===== src/rtl/sensor_input_conditioner.sv =====
`default_nettype none
// ============================================================================
// Module      : sensor_input_conditioner
// Description : Input front end for the gas-detection datapath. It takes
//               five raw sensor pins and the operator button into the system
//               clock domain, debounces each one on its own and presents
//               clean levels to the sensor-decode stage. It also produces
//               per-channel change pulses, a button press pulse and a
//               'settled' flag that marks the end of the power-up window.
//
// Ports       : clk          system clock (rising edge)
//               rst          asynchronous active-high reset
//               sen_raw      [4:0] raw sensor pins, asynchronous to clk
//               button_raw   raw operator button pin, 1 = pressed, async
//               sen_out      [4:0] debounced sensor levels (to sen0..sen4)
//               button_out   debounced button level (to button0)
//               sen_change   [4:0] one-cycle pulse when sen_out[i] toggles
//               button_press one-cycle pulse on a debounced button 0->1
//               settled      high once every input has had time to pass
//                            through the whole pipeline since reset
//
// Revision    : 1.0 - initial release
// ============================================================================
module sensor_input_conditioner #(
    parameter int DEBOUNCE_CYCLES = 16,
    // Derived from DEBOUNCE_CYCLES; leave at its default.
    parameter int CNT_W           = $clog2(DEBOUNCE_CYCLES + 1)
) (
    input  logic       clk,
    input  logic       rst,
    input  logic [4:0] sen_raw,
    input  logic       button_raw,
    output logic [4:0] sen_out,
    output logic       button_out,
    output logic [4:0] sen_change,
    output logic       button_press,
    output logic       settled
);

    localparam int N_CH = 6;   // five sensors plus the button (bit 5)

    // The startup counter has to reach DEBOUNCE_CYCLES+2.
    localparam int ST_W = $clog2(DEBOUNCE_CYCLES + 3);

    localparam logic [CNT_W-1:0] c_CNT_LAST = CNT_W'(DEBOUNCE_CYCLES - 1);
    localparam logic [ST_W-1:0]  c_ST_LAST  = ST_W'(DEBOUNCE_CYCLES + 1);

    logic [N_CH-1:0] w_raw;
    logic [N_CH-1:0] r_sync1;
    logic [N_CH-1:0] r_sync2;
    logic [N_CH-1:0] w_out;
    logic [N_CH-1:0] w_change;
    logic [N_CH-1:0] w_fire;
    logic            r_press;
    logic [ST_W-1:0] r_start_cnt;
    logic            r_settled;

    assign w_raw = {button_raw, sen_raw};

    // ------------------------------------------------------------------
    // Two-flop synchronizer for all channels.
    // ------------------------------------------------------------------
    always_ff @(posedge clk or posedge rst) begin
        if (rst) begin
            r_sync1 <= '0;
            r_sync2 <= '0;
        end else begin
            r_sync1 <= w_raw;
            r_sync2 <= r_sync1;
        end
    end

    // ------------------------------------------------------------------
    // Per-channel debounce. The counter only runs while the synchronized
    // value differs from the current output; any agreement (a bounce back)
    // clears it, so only an unbroken run of DEBOUNCE_CYCLES differing
    // samples moves the output. The counter is cleared on the update, so
    // it never goes past c_CNT_LAST.
    // ------------------------------------------------------------------
    for (genvar i = 0; i < N_CH; i++) begin : g_ch
        logic [CNT_W-1:0] r_cnt;
        logic             r_out;
        logic             r_chg;

        assign w_fire[i] = (r_sync2[i] != r_out) && (r_cnt == c_CNT_LAST);

        always_ff @(posedge clk or posedge rst) begin
            if (rst) begin
                r_cnt <= '0;
                r_out <= 1'b0;
                r_chg <= 1'b0;
            end else begin
                r_chg <= w_fire[i];
                if (r_sync2[i] == r_out) begin
                    r_cnt <= '0;
                end else if (r_cnt == c_CNT_LAST) begin
                    r_out <= r_sync2[i];
                    r_cnt <= '0;
                end else begin
                    r_cnt <= r_cnt + 1'b1;
                end
            end
        end

        assign w_out[i]    = r_out;
        assign w_change[i] = r_chg;
    end

    // Press pulse: registered alongside the change pulse, qualified by the
    // value the button output is about to take (a release gives no pulse).
    always_ff @(posedge clk or posedge rst) begin
        if (rst) begin
            r_press <= 1'b0;
        end else begin
            r_press <= w_fire[5] & r_sync2[5];
        end
    end

    // ------------------------------------------------------------------
    // Startup counter: counts edges since reset up to DEBOUNCE_CYCLES+2,
    // the worst-case time for an input present at reset release to reach
    // the outputs, then freezes with settled held high.
    // ------------------------------------------------------------------
    always_ff @(posedge clk or posedge rst) begin
        if (rst) begin
            r_start_cnt <= '0;
            r_settled   <= 1'b0;
        end else if (!r_settled) begin
            r_start_cnt <= r_start_cnt + 1'b1;
            if (r_start_cnt == c_ST_LAST) begin
                r_settled <= 1'b1;
            end
        end
    end

    assign sen_out      = w_out[4:0];
    assign button_out   = w_out[5];
    assign sen_change   = w_change[4:0];
    assign button_press = r_press;
    assign settled      = r_settled;

endmodule
`default_nettype wire

===== config.mk =====
export PLATFORM = ihp-sg13g2
export DESIGN_NAME = sensor_input_conditioner
export DESIGN_NICKNAME = d
export VERILOG_FILES = /design/src/rtl/sensor_input_conditioner.sv
export SDC_FILE = /design/constraint.sdc
export NUM_CORES = 1
export LEC_CHECK = 0
export BUFFER_PORTS_ARGS = -buffer_cell sg13g2_buf_2
export CAP_MARGIN = 10
export CORE_MARGIN = 20
export CORE_UTILIZATION = 60
export CTS_BUF_LIST = sg13g2_buf_8
export DETAILED_ROUTE_END_ITERATION = 8
export PLACE_DENSITY = 0.93
export SLEW_MARGIN = 15
export SYNTH_ARGS = -nofsm -noshare
export SYNTH_HDL_FRONTEND = slang
export SYNTH_SLANG_ARGS = --single-unit

===== constraint.sdc =====
create_clock -name clk -period 3.25 [get_ports clk]
set_input_delay 0.325 -clock clk [delete_from_list [all_inputs] [get_ports clk]]
set_output_delay 0.325 -clock clk [all_outputs]
set_load 0.05 [all_outputs]

# Yosys cells after proc, flatten, opt, wreduce, memory -nomap -nowiden
# Index checks and enable logic that the tools add are counted.
# word_totals
output_inout_bits	13
regBits	60
inputBits	8
# op_classes
eq_ne	19
n_reduce_logical	12
n_addsub	7
bitwise_logic	7
mux	14
# ops
operator	count
two-way mux 5 bit	12
adder 5 x 1 -> 5 bit (second input constant)	7
equality test 5 x 4 -> 1 bit (second input constant)	6
AND reduction 2 bit	6
equality test 1 bit	6
logical AND 1 bit	6
!= test 1 bit	6
NOT 1 bit	6
equality test 5 bit (second input constant)	1
two-way mux 1 bit	2
bitwise AND 1 bit	1

# Logic depth before layout (Yosys ltp)
# Gate-level depths: netlist of run 1.
# logic_depth
word_depth	3
mapped_depth	3
mapped_depth_nobuf	3

# Worst setup path before layout of run 1
# Ideal clock, no wire load.
# synth_path
path_kind	register -> register
from	register g_ch[5].r_out (netlist: button_out)
to	register g_ch[5].r_cnt[4]
stages_incl_launch_ff	4
path_slack_ns	2.464
t_required_ns	3.133
period_less_slack_ns	0.786
setup_ns	0.117
arrival_ns	0.669
cell_sequence	dfrbpq_1 xnor2_1 nor2b_1 and2_1
# synth_between
elab_chain_cells	2
# synth_lines
element	line_no	rtl
start: declaration	82	logic r_out;
start signal: assignment	97	r_out <= r_sync2[i];
equality test 1 bit	94	if (r_sync2[i] == r_out) begin
two-way mux 5 bit	94	
end signal: assignment	100	r_cnt <= r_cnt + 1'b1;
end: declaration	81	logic [CNT_W-1:0] r_cnt;
# Every way passes these cells.
# A chain may end at the register's enable or synchronous reset.

==> results.cfg, run 1 <==
[status]
run_status = finished, violations left
violations = max-fanout violations

[route]
ant_nets = 0
detail_route.first_pass.iterations = 4
routed_via_density = 6.11
route.metal4.wl_um = 251
number_of_violations_reported_at_the_end_of_detailed_routing_iteration_0 = 64
vias = 1338
drcViolationCount = 0
route.metal3.wl_um = 2150
metal2_length_um = 3280
drt-wirelength-per-cell_um = 25.9
drt_wl_total_um = 5680

[grt]
grt_first_pass_wirelength_um = 9190
grt_util_all_layers = 0.0577
number_of_antenna_violations_at_the_first_check_in_global_routing = 0
first_global_vias = 1377
grt-ovfl-total = 0
grt_start_max_net_pins = 17

[die]
num_rows = 21
die_area_um2 = 15300
die_h_um = 124
die_wd_um = 124
core_um2 = 6590
start_util = 0.635
io_pins = 21
tapcell.inserted = 0

[run]
cap_violations = 0

[sta]
slew-limit-headroom = 0.896
fanout_violations = 1
finalMaxSlewViolations = 0
finish_stage_setup_viols = 0
worst_clock_skew_on_the_final_layout_ps = 2.65
timing_worst_slew_pin_value_ps = 261
rsz0062_at_grt = no
finalSetupTns_ps = 0
setup_slack_ps = 2100
post-route-min-period_ps = 1150
finalCritPeriodShare = 0.353
timing.final.hold_violations = 0
clock.fmax_ghz = 0.872

[synth]
synth_sequential_area_ratio = 0.702
yosysMostFrequentCell = sg13g2_dfrbpq_1
syn_nets = 188
postSynthAreaPerCell_um2 = 23.3
synthesized_area_um2 = 4190
synth_common_cells = 60 x sg13g2_dfrbpq_1, 24 x sg13g2_nor2_1, 16 x sg13g2_xnor2_1
synth_cells = 180
synth_warnings = 1
synth_top_cells_by_area = sg13g2_dfrbpq_1 70%, sg13g2_xnor2_1 5.5%, sg13g2_xor2_1 4.5%
synth_flop_cell = sg13g2_dfrbpq_1
ys_seq_elements = 60
synthDominantAreaCellType = sg13g2_dfrbpq_1
synth_top_area_frac = 0.702
synthDistinctLibCells = 17

[cts]
clock-sinks = 60
cts-buffers-inserted = 17
cts_setup_buffers = 0
number_of_cells_upsized_or_downsized_after_cts = 0
hold_buffers = 0
cts_max_path_buffers = 2
clk_latency_ps = 220
root_buffer = sg13g2_buf_8
tritoncts = built
cts_max_level = 4
worst_setup_hold_path_clk_slew_ps = 30

[power]
ir_drop_v = 0.00298
power.density_cell_area_nw_per_um2 = 346
static-leakage-power_nw = 148

[worst_hold_path]
min_path_type = register to register

[final_layout]
design.final.nets = 225
final_cells = 219
antenna_cells = 0
syn2layout_area_growth_pct = 14.1
layout-drive-gt1-share = 0.201

[setup_path]
path_max_fanout = 8
critPathRequiredTime_ps = 3290
cp-start-kind = primary input
crit_path_end_kind = asynchronous set/reset pin
timing.critical_path.arrival_ps = 1190
critPathKind = primary input to asynchronous set/reset pin

[placed_design]
placer_s_final_routability_congestion_estimate = 0.504
post-dp-hpwl_um = 3560
place_inst = 198
buffer_ports.inserted = 20
place_worst_setup_slack_ps = 1880
## critical path, cell delays in order
cell	delay, ps
sg13g2_buf_2	60
sg13g2_inv_1	100
sg13g2_buf_1	220
sg13g2_buf_1	230
sg13g2_buf_1	250
## layout make-up
cell class | count | area [µm²]
Fill cell | 264 | 1810
Clock buffer | 17 | 401
Sequential cell | 60 | 2940
Inverter | 2 | 10.9
Clock inverter | 4 | 21.8
Multi-Input combinational cell | 108 | 1160
Timing Repair Buffer | 28 | 240
## power breakdown
part	internal [mW]	switching, mW
sequential	1.02	0.0160
clock	0.383	0.201
combinational	0.0147	0.0213
## sequential cells by signal, indices dropped and copies added, names as in the netlist
register and flops:
r_sync1 6, button_out 1, g_ch.r_chg 5, r_sync2 6
g_ch.r_cnt 30, button_press 1, r_start_cnt 5, g_ch.r_out 5
settled 1
## logic make-up after synthesis
logic type,Yosys count,share of synthesized area
flops,60,0.702
xor+xnor,29,0.101
mux,6,0.0260
simple gates,73,0.152
buf+inv,12,0.0199
## per-layer routing
layer / GRT usage / part of all wire / up-vias
Metal2: 0.156 / 0.58 / 597
Metal5: 0 / 0 / -
Metal3: 0.0800 / 0.38 / 33
Metal4: 0.00520 / 0.044 / 0
Metal1: - / - / 708
## final timing paths
kind	from	end	slack, ps	cells past startpoint
min in group asynchronous	rst	r_sync2[4]	400	2
setup reg to reg	g_ch[5].r_cnt[1]	button_out	2380	3
hold reg to reg	r_sync1[3]	r_sync2[3]	190	0
setup / recovery	rst	g_ch[0].r_cnt[2]	2100	5
max in group clk	settled	settled	2320	1
hold / removal	r_sync1[3]	r_sync2[3]	190	0
## metrics by stage
stage	cell area, µm²	util	hold WS (ps)	power (mW)
floorplan	4190	-	184	1.06
global placement	4350	0.661	185	1.07
detailed placement	4350	0.661	187	1.07
CTS	4780	0.725	183	1.66
global route	4780	0.725	173	1.70
finish	4780	0.725	192	1.65
## placed cells by master, fill, tap and decap left out, drive strengths merged
master / count
buf: 45
xor2: 13
mux2: 6
nor3: 5
and2: 6
dfrbpq: 60
nand4: 7
or2: 1
nor4: 2
nand2: 8
nor2b: 7
inv: 6
xnor2: 16
nand3: 7
nor2: 30
Power figures use the tool's default switching activity.
==> run 2: changes to the inputs <==
Settings changed: CORE_UTILIZATION 60 to 59, PLACE_DENSITY 0.93 to 0.92.
Clock period 3.25 ns to 1.1 ns, I/O delays scaled along.
==> results.cfg, run 2 (synthesis results as in run 1) <==
[power]
fin_total_pwr_mw = 4.89
intPower_mw = 4.19
static-leakage-power_nw = 150
switching_share = 0.141
comb_power_share = 0.025
clock_power_share = 0.351
reg_power_frac = 0.624
p_sw_uw = 690
power.density_cell_area_nw_per_um2 = 996
ir_drop_v = 0.00410

[final_layout]
syn2layout_area_growth_pct = 17.1
reg_top3 = g_ch.r_cnt (30), r_sync1 (6), r_sync2 (6)
design.final.nets = 234
layout-drive-gt1-share = 0.206
num-fill-cells = 261
final_design_area_no_fill_um2 = 4900
antenna_cells = 0
max_flop_register = g_ch.r_cnt
largest_register_ff_count = 30
most-common-layout-cells = 60 x sg13g2_dfrbpq_1, 24 x sg13g2_nor2_1, 22 x sg13g2_buf_2
layout_commonest_cell = sg13g2_dfrbpq_1

[setup_path]
critPathKind = register to register
path_max_fanout = 5
timing.critical_path.arrival_ps = 930
regToRegSetupSlack_ps = 270
crit_path_end_kind = register
critPathRequiredTime_ps = 1200
cp-start-kind = register

[route]
drt-wirelength-per-cell_um = 22.5
drcViolationCount = 0
routed_via_density = 5.64
detail_route.first_pass.iterations = 4
ant_nets = 0
drt_wl_total_um = 5140
number_of_violations_reported_at_the_end_of_detailed_routing_iteration_0 = 43
vias = 1287

[placed_design]
dpl_cell_area_um2 = 4380
placer_s_final_routability_congestion_estimate = 0.502
buffer_ports.inserted = 20
post-dp-hpwl_um = 3560
place_worst_setup_slack_ps = 275

[grt]
grt-ovfl-total = 0
grt_first_pass_wirelength_um = 8420
grt_util_all_layers = 0.0514
first_global_vias = 1393
number_of_antenna_violations_at_the_first_check_in_global_routing = 0
grt_start_max_net_pins = 17

[worst_hold_path]
min_path_type = primary input to asynchronous set/reset pin

[sta]
timing_worst_slew_pin_value_ps = 246
post-route-min-period_ps = 831
slew-limit-headroom = 0.902
worst_hold_slack_ps = 145
setup_slack_ps = 269
finalMaxSlewViolations = 0
worst_clock_skew_on_the_final_layout_ps = 2.49
finish_stage_setup_viols = 0
fanout_violations = 1
finalSetupTns_ps = 0
rsz0062_at_grt = no
timing.final.hold_violations = 0
clock.fmax_ghz = 1.20
finalCritPeriodShare = 0.756

[die]
tapcell.inserted = 0
die_area_um2 = 15400
core_um2 = 6670
io_pins = 21
die_wd_um = 124
num_rows = 21
die_h_um = 124
start_util = 0.628

[cts]
worst_setup_hold_path_clk_slew_ps = 30
root_buffer = sg13g2_buf_8
cts_max_path_buffers = 2
clock-sinks = 60
cts_max_level = 4
tritoncts = built
cts-buffers-inserted = 17
cts_setup_buffers = 0
clk_latency_ps = 220

[status]
run_status = finished, violations left
violations = max-fanout violations

[run]
cap_violations = 0
[run 2: path summary, 6_finish.rpt]
path | startpoint | to | cells after the start
min in group clk | r_sync1[1] | r_sync2[1] | 0
worst max-delay path | g_ch[3].r_cnt[0] | g_ch[3].r_out | 3
worst min-delay path | rst | g_ch[3].r_cnt[0] | 2
worst min register to register | r_sync1[1] | r_sync2[1] | 0
max in group asynchronous | rst | g_ch[2].r_out | 4
worst max register to register | g_ch[3].r_cnt[0] | g_ch[3].r_out | 3
[run 2: power groups by stage]
| stage | Clock, mW | Combinational [mW] | Sequential [mW] |
|---|---|---|---|
| 2_1_floorplan | 0 | 0.0736 | 3.06 |
| 3_3_place_gp | 0 | 0.102 | 3.07 |
| 3_5_place_dp | 0 | 0.106 | 3.07 |
| 4_1_cts | 1.75 | 0.121 | 3.05 |
| 5_1_grt | 1.82 | 0.134 | 3.06 |
| 6_report | 1.72 | 0.120 | 3.05 |
[run 2: critical path, stage by stage, from the launching register on]
cell and delay (ps):
sg13g2_dfrbpq_1 230, sg13g2_nand4_1 230, sg13g2_nor2_2 90, sg13g2_mux2_1 160
[run 2: cell type report]
type,count,area (µm²),area share
inverters,2,12.7,0.00259
flip-flops and latches,60,2940,0.600
multi-input cells,108,1160,0.238
clock buffers,17,401,0.0818
repair buffers,37,363,0.0740
clock inverters,4,21.8,0.00444
[run 2: per-layer routing]
metal | track usage | share of wire | up-vias | wire length, µm
Metal1 | - | - | 726 | -
Metal2 | 0.131 | 0.56 | 559 | 2880
Metal3 | 0.0811 | 0.44 | 2 | 2250
Metal4 | 0 | 0.00058 | 0 | 3
Metal5 | 0 | 0 | - | 0
[run 2: repair_timing]
action                                 in CTS  in global routing
hold buffers                                6                  0
resized for setup                           0                  0
endpoints found under the hold margin       6                  0
[run 2: per-stage QoR]
step / util / std cells
after floorplan: - / 180
after global placement: 0.657 / 201
after detailed placement: 0.657 / 201
after CTS: 0.735 / 228
after global routing: 0.735 / 228
final: 0.735 / 228
